`config.mk`:
```
export PLATFORM = asap7
export DESIGN_NAME = fixed_predictor
export DESIGN_NICKNAME = d
export VERILOG_FILES = /design/src/rtl/fixed_predictor.sv
export SDC_FILE = /design/constraint.sdc
export NUM_CORES = 1
export LEC_CHECK = 0
export BUFFER_PORTS_ARGS = -buffer_cell BUFx2_ASAP7_75t_R
export CAP_MARGIN = 20
export CORE_ASPECT_RATIO = 0.7
export CORE_MARGIN = 1
export CORE_UTILIZATION = 63
export CORNER = WC
export CTS_CLUSTER_SIZE = 20
export DETAILED_ROUTE_END_ITERATION = 10
export PLACE_DENSITY = 0.94
export RECOVER_POWER = 25
export SLEW_MARGIN = 10
export SYNTH_ARGS = -nofsm -noshare
export SYNTH_HDL_FRONTEND = slang
export SYNTH_SLANG_ARGS = --single-unit
```
`constraint.sdc`:
```
# times in ps, capacitances in fF
create_clock -name iClk -period 1210 [get_ports iClk]
set_input_delay 121 -clock iClk [delete_from_list [all_inputs] [get_ports iClk]]
set_output_delay 121 -clock iClk [all_outputs]
set_load 1 [all_outputs]
```
`src/rtl/fixed_predictor.sv`:
```
// FLAC FIXED subframe reconstruction: warm-up passthrough, then order 0-4 prediction.
// Define FIXED_PRED_SAT_EN to clamp out-of-range predictions and flag oOverflow.
module fixed_predictor #(
    parameter int SAMPLE_W = 16,
    parameter int ACC_W    = 20
) (
    input  logic                iClk,
    input  logic                iRst,
    input  logic                iEn,
    input  logic [2:0]          iOrder,
    input  logic [15:0]         iBlockSize,
    input  logic [SAMPLE_W-1:0] iData,
    input  logic                iValid,
    output logic [SAMPLE_W-1:0] oSample,
    output logic                oValid,
    output logic                oDone,
    output logic                oError,
    output logic                oOverflow
);

    localparam int EXT_W = ACC_W - SAMPLE_W;

    typedef enum logic [1:0] {
        IDLE,
        WARMUP,
        PREDICT,
        DONE
    } state_t;

    state_t              state, stateNext;
    logic [2:0]          order;
    logic [15:0]         blockSize;
    logic [15:0]         cnt, cntNext, cntInc;
    logic [SAMPLE_W-1:0] s1, s2, s3, s4;
    logic [SAMPLE_W-1:0] s1Next, s2Next, s3Next, s4Next;
    logic [SAMPLE_W-1:0] sampleNext, predVal;
    logic                validNext, doneNext, errorNext;
    logic                predAccept;

    logic signed [ACC_W-1:0] xr, x1, x2, x3, x4, acc;

    function automatic logic signed [ACC_W-1:0] ext(input logic [SAMPLE_W-1:0] v);
        return {{EXT_W{v[SAMPLE_W-1]}}, v};
    endfunction

    assign xr     = ext(iData);
    assign x1     = ext(s1);
    assign x2     = ext(s2);
    assign x3     = ext(s3);
    assign x4     = ext(s4);
    assign cntInc = cnt + 16'd1;

    // Binomial coefficients built from shifts and adds only.
    always_comb begin
        acc = xr;
        case (order)
            3'd1: acc = xr + x1;
            3'd2: acc = xr + (x1 <<< 1) - x2;
            3'd3: acc = xr + (x1 <<< 1) + x1 - (x2 <<< 1) - x2 + x3;
            3'd4: acc = xr + (x1 <<< 2) - (x2 <<< 2) - (x2 <<< 1)
                        + (x3 <<< 2) - x4;
            default: acc = xr;
        endcase
    end

`ifdef FIXED_PRED_SAT_EN
    localparam logic [SAMPLE_W-1:0] SMAX = {1'b0, {(SAMPLE_W-1){1'b1}}};
    localparam logic [SAMPLE_W-1:0] SMIN = {1'b1, {(SAMPLE_W-1){1'b0}}};

    logic accOvf;
    logic ovfQ;

    assign accOvf  = ~((&acc[ACC_W-1:SAMPLE_W-1]) | ~(|acc[ACC_W-1:SAMPLE_W-1]));
    assign predVal = accOvf ? (acc[ACC_W-1] ? SMIN : SMAX) : acc[SAMPLE_W-1:0];

    always_ff @(posedge iClk) begin
        if (iRst) begin
            ovfQ <= 1'b0;
        end else if (predAccept && accOvf) begin
            ovfQ <= 1'b1;
        end
    end

    assign oOverflow = ovfQ;
`else
    logic unusedAccHi;

    assign unusedAccHi = ^acc[ACC_W-1:SAMPLE_W];
    assign predVal     = acc[SAMPLE_W-1:0];
    assign oOverflow   = 1'b0;
`endif

    assign predAccept = iEn && iValid && (state == PREDICT);

    always_comb begin
        stateNext  = state;
        cntNext    = cnt;
        s1Next     = s1;
        s2Next     = s2;
        s3Next     = s3;
        s4Next     = s4;
        sampleNext = oSample;
        validNext  = 1'b0;
        doneNext   = 1'b0;
        errorNext  = oError;
        if (iEn) begin
            unique case (state)
                IDLE: begin
                    if (blockSize == 16'd0) begin
                        stateNext = DONE;
                        doneNext  = 1'b1;
                    end else if (order > 3'd4) begin
                        errorNext = 1'b1;
                        stateNext = DONE;
                        doneNext  = 1'b1;
                    end else if (order == 3'd0) begin
                        stateNext = PREDICT;
                    end else begin
                        stateNext = WARMUP;
                    end
                end
                WARMUP, PREDICT: begin
                    if (iValid) begin
                        sampleNext = (state == WARMUP) ? iData : predVal;
                        validNext  = 1'b1;
                        s1Next     = sampleNext;
                        s2Next     = s1;
                        s3Next     = s2;
                        s4Next     = s3;
                        cntNext    = cntInc;
                        if (cntInc == blockSize) begin
                            stateNext = DONE;
                            doneNext  = 1'b1;
                        end else if (state == WARMUP &&
                                     cntInc == {13'd0, order}) begin
                            stateNext = PREDICT;
                        end
                    end
                end
                DONE: begin
                    stateNext = DONE;
                end
                default: stateNext = IDLE;
            endcase
        end
    end

    always_ff @(posedge iClk) begin
        if (iRst) begin
            state     <= IDLE;
            order     <= iOrder;
            blockSize <= iBlockSize;
            cnt       <= 16'd0;
            s1        <= '0;
            s2        <= '0;
            s3        <= '0;
            s4        <= '0;
            oSample   <= '0;
            oValid    <= 1'b0;
            oDone     <= 1'b0;
            oError    <= 1'b0;
        end else begin
            state     <= stateNext;
            cnt       <= cntNext;
            s1        <= s1Next;
            s2        <= s2Next;
            s3        <= s3Next;
            s4        <= s4Next;
            oSample   <= sampleNext;
            oValid    <= validNext;
            oDone     <= doneNext;
            oError    <= errorNext;
        end
    end

endmodule

```
Yosys cells after proc, flatten, opt, wreduce, memory -nomap -nowiden
Cells that the tools add are included.
- word-level logic and storage cells: 64
- register bits after elaboration: 104
- output and inout bits: 20
- bits in latches: 0
- ROM bits: 0
- memory bits (writable): 0
- memories kept: 0
- input port bits: 39
- equality and inequality tests: 11
- $lt $le $gt $ge: 1
- reduce and logical (&&, ||, !) cells: 10
- div/mod/pow operators: 0
- $add $sub $neg: 13
- shift operators: 0
- bitwise operators: 3
- muxes and demuxes: 15
- multipliers: 0
- operators with widths (cell ; number):
    adder 16 bit ; 6
    subtractor 16 bit ; 6
    one-hot mux 16 bit (4 select lines) ; 1
    adder 16 x 1 -> 16 bit (second input constant) ; 1
    == test 16 bit ; 1
    == test 16 x 3 -> 1 bit ; 1
    logical NOT 16 bit ; 1
    two-way mux 16 bit ; 1
    two-way mux 2 bit ; 6
    == test 3 x 2 -> 1 bit (second input constant) ; 2
    one-hot mux 2 bit (3 select lines) ; 1
    AND reduction 3 bit ; 2
    two-way mux 1 bit ; 5
    == test 2 bit (second input constant) ; 2
    AND reduction 4 bit ; 1
    OR reduction 2 bit ; 2
    == test 3 x 1 -> 1 bit (second input constant) ; 1
    == test 3 bit (second input constant) ; 1
    > comparator 3 bit (second input constant) ; 1
    logical NOT 3 bit ; 1
    != test 3 bit (second input constant) ; 1
    inverter 1 bit ; 3
    OR reduction 3 bit ; 1
    == test 2 x 1 -> 1 bit (second input constant) ; 1
    4 further kinds ; 4

Logic depth before layout (Yosys ltp)
Gate-level depths: netlist of run 1.
- word-level depth: 7
- gate-level depth with buffers: 22
- gate-level depth less buffers: 20

Least setup slack after synthesis of run 1
Ideal clock, no wire load.
- path kind: input-to-reg
- start point: input port iData[4]
- end point: register s1[15]
- path slack: 56.3 ps
- library setup time: 28.8 ps
- cell stages on the path: 20
- data arrival time: 1124.9 ps
- buffers on the path: 1
- required time: 1181.2 ps
- path through: BUFx4f -> INVx1 -> FAx1 -> INVx1 -> FAx1 -> FAx1 -> INVx1 -> FAx1 -> MAJx2 -> OA221x2 -> OR3x1 -> OA211x2 -> MAJx2 -> MAJx2 -> MAJx2 -> MAJx2 -> XNOR2x2 -> AO221x1 -> AO21x1 -> OA31x2
- cells in the longest elaborated chain, start to end: 7
- elaborated cells between the ends (all ways): 14
- those cells by class: add/sub (12); mux (2)
- ends and longest elaborated chain (what ; line ; RTL):
    from (decl) ; 12 ; input logic [SAMPLE_W-1:0] iData,
    adder 16 bit, on equally long branches ; 60, 58, 59 ;
    subtractor 16 bit / adder 16 bit (equally long branches) ; 60, 59 ;
    subtractor 16 bit, on equally long branches ; 60, 59 ;
    adder 16 bit / subtractor 16 bit (equally long branches) ; 61, 59 ;
    subtractor 16 bit / adder 16 bit (equally long branches) ; 61, 59 ;
    one-hot mux 16 bit (4 select lines) (*) ; 56 ; case (order)
    two-way mux 16 bit (*) ; 124 ; sampleNext = (state == WARMUP) ? iData : predVal;
    to (signal assigned) ; 165 ; s1 <= s1Next;
    to (decl) ; 34 ; logic [SAMPLE_W-1:0] s1, s2, s3, s4;
Every way passes the cells marked *; elsewhere a longest branch is shown, timed or not.
A chain may end at the register's enable or synchronous reset.

Final worst setup path of run 1
- start point: register s2[2]
- end point: register s1[15]
- cells in the longest elaborated chain, start to end: 6
- elaborated cells between the ends (all ways): 10
- those cells by class: add/sub (8); mux (2)
- ends and longest elaborated chain (what ; line ; RTL):
    from (decl) ; 34 ;
    from (signal assigned) ; 166 ; s2 <= s2Next;
    subtractor 16 bit (2 in a row) ; 60 ; 3'd4: acc = xr + (x1 <<< 2) - (x2 <<< 2) - (x2 <<< 1)
    adder 16 bit ; 61 ; + (x3 <<< 2) - x4;
    subtractor 16 bit ; 61 ;
    one-hot mux 16 bit (4 select lines) (*) ; 56 ;
    two-way mux 16 bit (*) ; 124 ;
Marked as above.

==> results by group, run 1 <==
Logic synthesis
  – Synth async-reset ratio: 0%
  – Ys flop type: DFFHQNx1
  – Seq/Total Area, Yosys: 17.4%
  – Syn_area_per_cell: 0.122 µm²
  – Post-Syn Area: 174 µm²
  – Synth cell types: 47
  – Seq cells post-synth: 104
  – Synth warn: 1
  – Synth Instances: 1430
  – Synthesized net count: 1565

Die
  – Number of core rows: 51
  – Horiz. Die Dim: 21.9 µm
  – Starting Density: 63.8%
  – Total core area: 273 µm²
  – Full die area: 348 µm²
  – Die height: 15.9 µm
  – Io pins: 59

Job
  – Max-Cap Viols: 0

Layout
  – Diode count: 0
  – Final instance area: 176 µm²
  – Fin util: 64.7%
  – Commonest non-fill, non-tap cell in the layout: INVx1
  – Final nets: 1541
  – Area grow syn2layout: 1.42%
  – Most frequent cells in the layout: INVx1, NAND2x1, XNOR2x2
  – Share of cells above drive strength 1: 41.9%

Critical path
  – Worst Path Required: 1299 ps
  – Most used cell, CP: MAJx2
  – Critical Path AT: 1263 ps
  – Kind of critical path: reg -> reg
  – Critical Path Source Type: register
  – R2r setup slk: 35 ps
  – CP max-delay cell: FAx1
  – Crit. End Element: register
  – Max stage delay on crit path: 114 ps
  – Critical Path Fanout Max: 4
  – Critical path cell sequence: INVx1 -> FAx1 -> INVx1 -> FAx1 -> FAx1 -> OA31x2 -> NOR2x1 -> FAx1 -> MAJx2 -> OA221x2 -> OR3x1 -> OA211x2 -> MAJx2 -> MAJx2 -> MAJx2 -> MAJx2 -> XNOR2x2 -> AO221x1 -> AO21x1 -> OA31x2

Drt
  – ANT nets after route: 0
  – Number of remaining DRC errors: 0
  – DRT Pass-1 Iters: 5
  – Drt via density: 8.36
  – DR top layer: M7
  – Mean routed wirelength per cell: 2.44 µm
  – Via Count: 12700
  – M2 wire length: 1210 µm
  – Post-Route WL: 3700 µm
  – Drt initial violations: 396
  – Routed wl M4: 631 µm
  – Wire length on M3: 1770 µm

Clock tree
  – CTS tree: built
  – Clk slew on worst S/H paths: 55 ps
  – TritonCTS buffer count: 9
  – Root Driver: BUFx4
  – CTS Sinks: 104
  – CTS H-tree depth: 3
  – CTS max path bufs: 2
  – Clock Latency Late Sink: 110 ps

Timing
  – Setup total negative slack: 0 ps
  – Final setup fails: 0
  – RSZ-0062 raised after global routing: false
  – F_max: 851 MHz
  – Worst Skew: 9.90 ps
  – Slew @ Worst Pin: 275 ps
  – Final Max Tran Viols: 0
  – Tmin final: 1175 ps
  – Hold Vio Cnt, Final: 0
  – WHS: 31.6 ps
  – Period utilisation layout: 97.1%
  – Worst slew margin: 14.0%

Power and ir drop
  – NetSw: 0.325 mW
  – Comb pwr share: 80.2%
  – Total power: 0.765 mW
  – Pwr dens: 4340 mW/mm²
  – Power share of the clock group: 6.2%
  – Leakage power total: 1980 nW
  – Internal power: 0.438 mW
  – Peak supply drop: 2130 µV
  – Sequential share of power: 13.6%
  – Sw Share: 42.5%

Placement
  – Area after DPL: 174 µm²
  – PortBufs: 57
  – Placer Congestion: 0.639
  – HPWL reported at the end of detailed placement: 2930 µm

Global routing
  – Vias in the first global route: 11400
  – Largest net degree at the start of global routing: 78
  – First-pass GRT wire length: 5790 µm
  – Overall Global Routing Usage: 13.0%
  – Grt total ovfl: 0

Run status
  – Outcome: finished, final reports clean

Worst hold path
  – Worst Hold Class: in -> reg
## cell usage after synthesis, types with 23 or more instances
cell / number / area [µm²]
XNOR2x2: 116 / 18.6
OA21x2: 38 / 3.88
INVx1: 189 / 8.27
OA211x2: 98 / 11.4
DFFHQNx1: 104 / 30.3
AND3x1: 27 / 2.36
AND2x2: 62 / 5.42
MAJx2: 37 / 4.86
AO221x1: 33 / 4.81
BUFx2: 119 / 8.68
OAI21x1: 23 / 2.68
OR2x2: 34 / 2.97
AO21x1: 81 / 7.09
NAND2x1: 117 / 10.2
OR3x1: 26 / 2.27
FAx1: 96 / 19.6
XOR2x2: 56 / 8.98
NOR2x1: 41 / 3.59
## worst max-delay path, delay by kind of cell, from the launching register on
family	cells	cell delay, ps
adder cells (fa/ha/maj)	9	569
AO/OA/AOI/OAI	6	295
flip-flops	1	92
buffers and inverters	2	82
AND/OR/NAND/NOR	2	67
XOR/XNOR	1	44
## per-stage QoR
stage               setup WS (ps)  instances
global placement             31.2       1494
finish                       35.5       1513
detailed placement           3.14       1496
global route                 1.68       1513
CTS                          26.5       1512
floorplan                    56.3       1430
## final timing paths
| path | start | end | depth (start not counted) |
|---|---|---|---|
| max | s2[2]$_SDFFE_PP0P_ | s1[15]$_SDFFE_PP0P_ | 20 |
| min | iBlockSize[11] | blockSize[11]$_DFFE_PP_ | 2 |
| max reg2reg | s2[2]$_SDFFE_PP0P_ | s1[15]$_SDFFE_PP0P_ | 20 |
| min reg2reg | oError$_SDFFE_PP0P_ | oError$_SDFFE_PP0P_ | 2 |
## what timing repair did
action / in CTS / in global routing
setup endpoints to repair: 0 / 1
setup buffers: 0 / 1
hold buffers: 0 / 0
gates resized for setup: 0 / 1
## metal layers
metal / global-route usage [%] / vias up
M7: 0 / -
M6: 0 / 2
M5: 2.08 / 6
M4: 5.44 / 105
M3: 25.5 / 1133
M2: 30.4 / 6920
M1: - / 4484
## power groups by stage
stage,sequential [mW],clock [mW],combinational (mW)
floorplan,0.106,0,0.547
global placement,0.107,0,0.592
detailed placement,0.107,0,0.603
CTS,0.104,0.0475,0.606
global route,0.104,0.0503,0.636
finish,0.104,0.0474,0.614
## kinds of logic (layout without fill, tap and decap cells)
| kind of cell | after synthesis | count (layout) | synth area share (%) |
|---|---|---|---|
| compound gates | 340 | 340 | 23.4 |
| xor+xnor | 173 | 173 | 16.0 |
| fa+ha+maj | 133 | 133 | 14.1 |
| buf+inv | 329 | 310 | 10.9 |
| flops | 104 | 104 | 17.4 |
| other cells | 1 | 1 | 0.0251 |
| simple gates | 350 | 350 | 18.2 |
## state kept, by name (all words and copies together) (netlist names), 2 cells and up
register	flops
s1	16
s2	16
cnt	16
state	2
s4	16
s3	16
blockSize	16
order	3
## area by class of cell
type                    instances  area, µm²
multi-input cells             996        125
fillers                      1234       96.4
flip-flops and latches        104       30.3
inverters                     195       8.66
repair buffers                 99       7.26
well taps                     102       2.97
clock inverters                 7       1.57
clock buffers                   9      0.919
tie cells                       1     0.0437
No activity file was read; power rests on OpenSTA's default activity.
==> inputs of run 2 (changes only) <==
Settings changed: CORE_UTILIZATION 63 to 64, CTS_BUF_LIST from default to BUFx4_ASAP7_75t_R BUFx8_ASAP7_75t_R, PLACE_DENSITY 0.94 to 0.95, RECOVER_POWER 25 to 50.
==> results by group, run 2 (synthesis results as in run 1) <==
Layout
  – Final instance area: 175 µm²
  – Diode count: 0
  – Final nets: 1534
  – Area grow syn2layout: 0.846%
  – Commonest non-fill, non-tap cell in the layout: INVx1
  – Reg area: 30.3 µm²
  – Non-filler cells, final: 1504
  – Footprint of the multi-input gates: 125 µm²
  – Share of cells above drive strength 1: 41.5%
  – Most frequent cells in the layout: INVx1, NAND2x1, XNOR2x2
  – Fin util: 66.1%
  – FILL cells: 1183

Timing
  – Slew @ Worst Pin: 493 ps
  – Hold Vio Cnt, Final: 0
  – Tmin final: 1183 ps
  – WHS: 36.3 ps
  – F_max: 845 MHz
  – RSZ-0062 raised after global routing: false
  – Worst Skew: 10.8 ps
  – Period utilisation layout: 97.8%
  – Worst slew margin: -54.0%
  – Final WS setup: 26.8 ps
  – Final Max Tran Viols: 49
  – Final setup fails: 0
  – Setup total negative slack: 0 ps

Worst hold path
  – Worst Hold Class: in -> reg

Power and ir drop
  – Pwr dens: 4340 mW/mm²
  – Comb pwr share: 80.3%
  – Total power: 0.761 mW
  – Power share of the clock group: 6.0%
  – Sequential share of power: 13.7%
  – Leakage power total: 1970 nW
  – Peak supply drop: 2000 µV
  – NetSw: 0.322 mW
  – Internal power: 0.437 mW
  – Sw Share: 42.3%

Placement
  – Inst Count DP: 1486
  – PortBufs: 57
  – HPWL reported at the end of detailed placement: 2900 µm
  – Placer Congestion: 0.625
  – Area after DPL: 173 µm²
  – Dpl ws: 2.57 ps

Clock tree
  – Clock Latency Late Sink: 108 ps
  – CTS H-tree depth: 3
  – CTS max path bufs: 2
  – CTS tree: built
  – Post-CTS sizing: 0
  – Clk slew on worst S/H paths: 50 ps
  – Hold_buf cts: 0
  – TritonCTS buffer count: 9
  – CTS Sinks: 104
  – Postcts setup bufs: 0
  – Root Driver: BUFx4

Critical path
  – CP max-delay cell: FAx1
  – Worst Path Required: 1296 ps
  – Max stage delay on crit path: 118 ps
  – Critical Path Source Type: register
  – Critical path cell sequence: INVx1 -> FAx1 -> INVx1 -> FAx1 -> FAx1 -> OA31x2 -> NOR2x1 -> FAx1 -> MAJx2 -> OA221x2 -> OR3x1 -> OA211x2 -> MAJx2 -> MAJx2 -> MAJx2 -> MAJx2 -> XNOR2x2 -> AO221x1 -> AO21x1 -> OA31x2
  – Kind of critical path: reg -> reg
  – Most used cell, CP: MAJx2
  – Buffers & Inverters on Critical Path: 2
  – Critical Path Fanout Max: 4
  – Crit. End Element: register
  – CP top delay family: adder cells
  – Critical Path AT: 1269 ps

Drt
  – Number of remaining DRC errors: 0
  – Drt initial violations: 381
  – Mean routed wirelength per cell: 2.42 µm
  – Drt via density: 8.36
  – DRT Pass-1 Iters: 4
  – Post-Route WL: 3640 µm
  – Via Count: 12600
  – ANT nets after route: 0

Job
  – Max-Cap Viols: 0

Die
  – Full die area: 343 µm²
  – Io pins: 59
  – Total core area: 265 µm²
  – Die height: 15.8 µm
  – Number of core rows: 50
  – Horiz. Die Dim: 21.7 µm
  – Starting Density: 65.6%

Global routing
  – Vias in the first global route: 11500
  – Largest net degree at the start of global routing: 81
  – Overall Global Routing Usage: 12.9%
  – Grt total ovfl: 0
  – First-pass GRT wire length: 5710 µm

Run status
  – Outcome: complete, but fails checks
  – Failing checks: max-slew violations
[run 2: cell count changes in the layout (fill, tap and decap cells not counted), sizes merged]
cell	delta
BUF	-6
CKINVDC	-2
INV	+1
[run 2: final timing paths]
kind	startpoint	cells after the start	slack [ps]	to
setup / recovery	s2[2]$_SDFFE_PP0P_	20	27	s1[15]$_SDFFE_PP0P_
hold / removal	iBlockSize[8]	2	36	blockSize[8]$_DFFE_PP_
setup reg to reg	s2[2]$_SDFFE_PP0P_	20	27	s1[15]$_SDFFE_PP0P_
hold reg to reg	oError$_SDFFE_PP0P_	2	107	oError$_SDFFE_PP0P_
[run 2: power by group through the flow]
stage	combinational, mW	clock [mW]	sequential [mW]
after floorplan	0.547	0	0.106
after global placement	0.588	0	0.107
after detailed placement	0.600	0	0.107
after CTS	0.603	0.0461	0.104
after global routing	0.632	0.0488	0.105
final	0.611	0.0460	0.104
[run 2: layout make-up]
cell class | instances | area share [%]
Inverter | 195 | 4.91
Clock inverter | 6 | 0.573
Tie cell | 1 | 0.0249
Sequential cell | 104 | 17.3
Clock buffer | 10 | 0.623
Tap cell | 100 | 1.66
Multi-Input combinational cell | 996 | 71.1
Timing Repair Buffer | 92 | 3.85
[run 2: per-layer routing]
layer  track usage (%)  vias to the layer above  wire, µm
M7                   0                        -         0
M6                   0                        0         1
M5                1.78                        4        55
M4                4.90                       66       617
M3                25.8                     1126      1770
M2                30.2                     6920      1190
M1                   -                     4464         -
[run 2: worst register-to-register path: stages (launching register included)]
cell and delay [ps]:
DFFHQNx1 92, INVx1 57, FAx1 81, INVx1 30, FAx1 87, FAx1 118
OA31x2 75, NOR2x1 25, FAx1 42, MAJx2 61, OA221x2 54, OR3x1 42
OA211x2 61, MAJx2 46, MAJx2 48, MAJx2 46, MAJx2 45, XNOR2x2 45
AO221x1 39, AO21x1 29, OA31x2 40
==> inputs of run 3 (changes only) <==
Settings changed: CORE_UTILIZATION 64 to 60, PLACE_DENSITY 0.95 to 0.91.
==> results by group, run 3 (synthesis results as in run 1) <==
Layout
  – Area grow syn2layout: 1.39%
  – Most frequent cells in the layout: INVx1, NAND2x1, XNOR2x2
  – Share of cells above drive strength 1: 41.9%
  – Commonest non-fill, non-tap cell in the layout: INVx1
  – Diode count: 0
  – Final nets: 1546

Clock tree
  – CTS Sinks: 104
  – TritonCTS buffer count: 9
  – Post-CTS sizing: 0
  – Clock Latency Late Sink: 110 ps
  – CTS max path bufs: 2
  – Hold_buf cts: 0
  – Root Driver: BUFx4
  – Postcts setup bufs: 0
  – Clk slew on worst S/H paths: 52 ps
  – CTS tree: built
  – CTS H-tree depth: 3

Drt
  – Wire length on M3: 1660 µm
  – Mean routed wirelength per cell: 2.37 µm
  – Drt initial violations: 286
  – Post-Route WL: 3610 µm
  – Number of remaining DRC errors: 0
  – Via Count: 12500
  – Drt via density: 8.21
  – ANT nets after route: 0
  – Routed wl M4: 618 µm
  – M2 wire length: 1260 µm
  – DRT Pass-1 Iters: 4

Worst hold path
  – Worst Hold Class: in -> reg

Die
  – Horiz. Die Dim: 22.4 µm
  – Starting Density: 61.0%
  – Full die area: 363 µm²
  – Total core area: 285 µm²
  – Number of core rows: 52
  – Die height: 16.2 µm
  – Io pins: 59

Critical path
  – CP top delay family: adder cells
  – Critical Path AT: 1265 ps
  – Critical Path Source Type: register
  – Max stage delay on crit path: 105 ps
  – Worst Path Required: 1301 ps
  – Kind of critical path: reg -> reg
  – Critical Path Fanout Max: 4
  – Most used cell, CP: MAJx2
  – Crit. End Element: register
  – Buffers & Inverters on Critical Path: 1
  – Critical path cell sequence: INVx1 -> FAx1 -> XNOR2x2 -> FAx1 -> OR2x2 -> OA21x2 -> NOR2x1 -> FAx1 -> MAJx2 -> OA221x2 -> OR3x1 -> OA211x2 -> MAJx2 -> MAJx2 -> MAJx2 -> MAJx2 -> XNOR2x2 -> AO221x1 -> AO21x1 -> OA31x2
  – CP max-delay cell: FAx1

Timing
  – Period utilisation layout: 97.0%
  – Tmin final: 1174 ps
  – Worst Skew: 9.66 ps
  – Slew @ Worst Pin: 493 ps
  – WHS: 33.9 ps
  – RSZ-0062 raised after global routing: false
  – Setup total negative slack: 0 ps
  – Final setup fails: 0
  – Final WS setup: 36.0 ps
  – Hold Vio Cnt, Final: 0
  – Final Max Tran Viols: 75
  – F_max: 852 MHz
  – Worst slew margin: -54.0%

Power and ir drop
  – Peak supply drop: 2210 µV
  – Pwr dens: 4320 mW/mm²
  – Leakage power total: 1980 nW

Global routing
  – First-pass GRT wire length: 5720 µm
  – Grt total ovfl: 0
  – Overall Global Routing Usage: 12.2%
  – Largest net degree at the start of global routing: 75
  – Vias in the first global route: 11400

Run status
  – Failing checks: max-slew violations
  – Outcome: complete, but fails checks

Job
  – Max-Cap Viols: 0

Placement
  – HPWL reported at the end of detailed placement: 2900 µm
  – Dpl ws: -1.46 ps
  – Placer Congestion: 0.624
  – PortBufs: 57
==> run 3: per-stage QoR <==
step,area (µm²),power (mW),instances,utilization [%]
2_1_floorplan,174,0.653,1430,-
5_1_grt,176,0.790,1520,61.9
3_5_place_dp,174,0.710,1502,61.1
6_report,176,0.762,1520,61.9
3_3_place_gp,174,0.700,1500,61.1
4_1_cts,176,0.755,1518,61.9
==> run 3: final cells by class <==
| type | count | area (µm²) |
|---|---|---|
| fillers | 1358 | 109 |
| repair buffers | 104 | 7.58 |
| flip-flops and latches | 104 | 30.3 |
| clock buffers | 10 | 1.02 |
| multi-input cells | 996 | 125 |
| tie cells | 1 | 0.0437 |
| well taps | 104 | 3.03 |
| clock inverters | 6 | 1.06 |
| inverters | 195 | 8.63 |
==> run 3: worst reg2reg max path: stages, from the launching register on <==
cell      delay (ps)
DFFHQNx1          89
INVx1             60
FAx1             106
XNOR2x2           73
FAx1             103
OR2x2             57
OA21x2            44
NOR2x1            26
FAx1              41
MAJx2             59
OA221x2           53
OR3x1             42
OA211x2           62
MAJx2             46
MAJx2             48
MAJx2             46
MAJx2             44
XNOR2x2           45
AO221x1           40
AO21x1            31
OA31x2            40
==> run 3: path summary, 6_finish.rpt <==
kind	startpoint	endpoint	slack, ps	cells past startpoint
max	s2[1]$_SDFFE_PP0P_	s1[15]$_SDFFE_PP0P_	36	20
min	iBlockSize[11]	blockSize[11]$_DFFE_PP_	34	2
max reg2reg	s2[1]$_SDFFE_PP0P_	s1[15]$_SDFFE_PP0P_	36	20
min reg2reg	oError$_SDFFE_PP0P_	oError$_SDFFE_PP0P_	107	2
==> run 3: power breakdown <==
group,internal [mW],switching (mW),total [mW]
Sequential,0.0925,0.0110,0.104
Combinational,0.333,0.278,0.613
Clock,0.0146,0.0307,0.0453
Total,0.440,0.320,0.762
==> run 3: routing by layer <==
metal | vias up | share of wire [%] | global-route usage [%]
M1 | 4488 | - | -
M6 | 2 | 0.055 | 0
M7 | - | 0 | 0
M2 | 6864 | 35 | 30.0
M5 | 4 | 1.9 | 2.01
M4 | 104 | 17 | 4.91
M3 | 1019 | 46 | 22.6
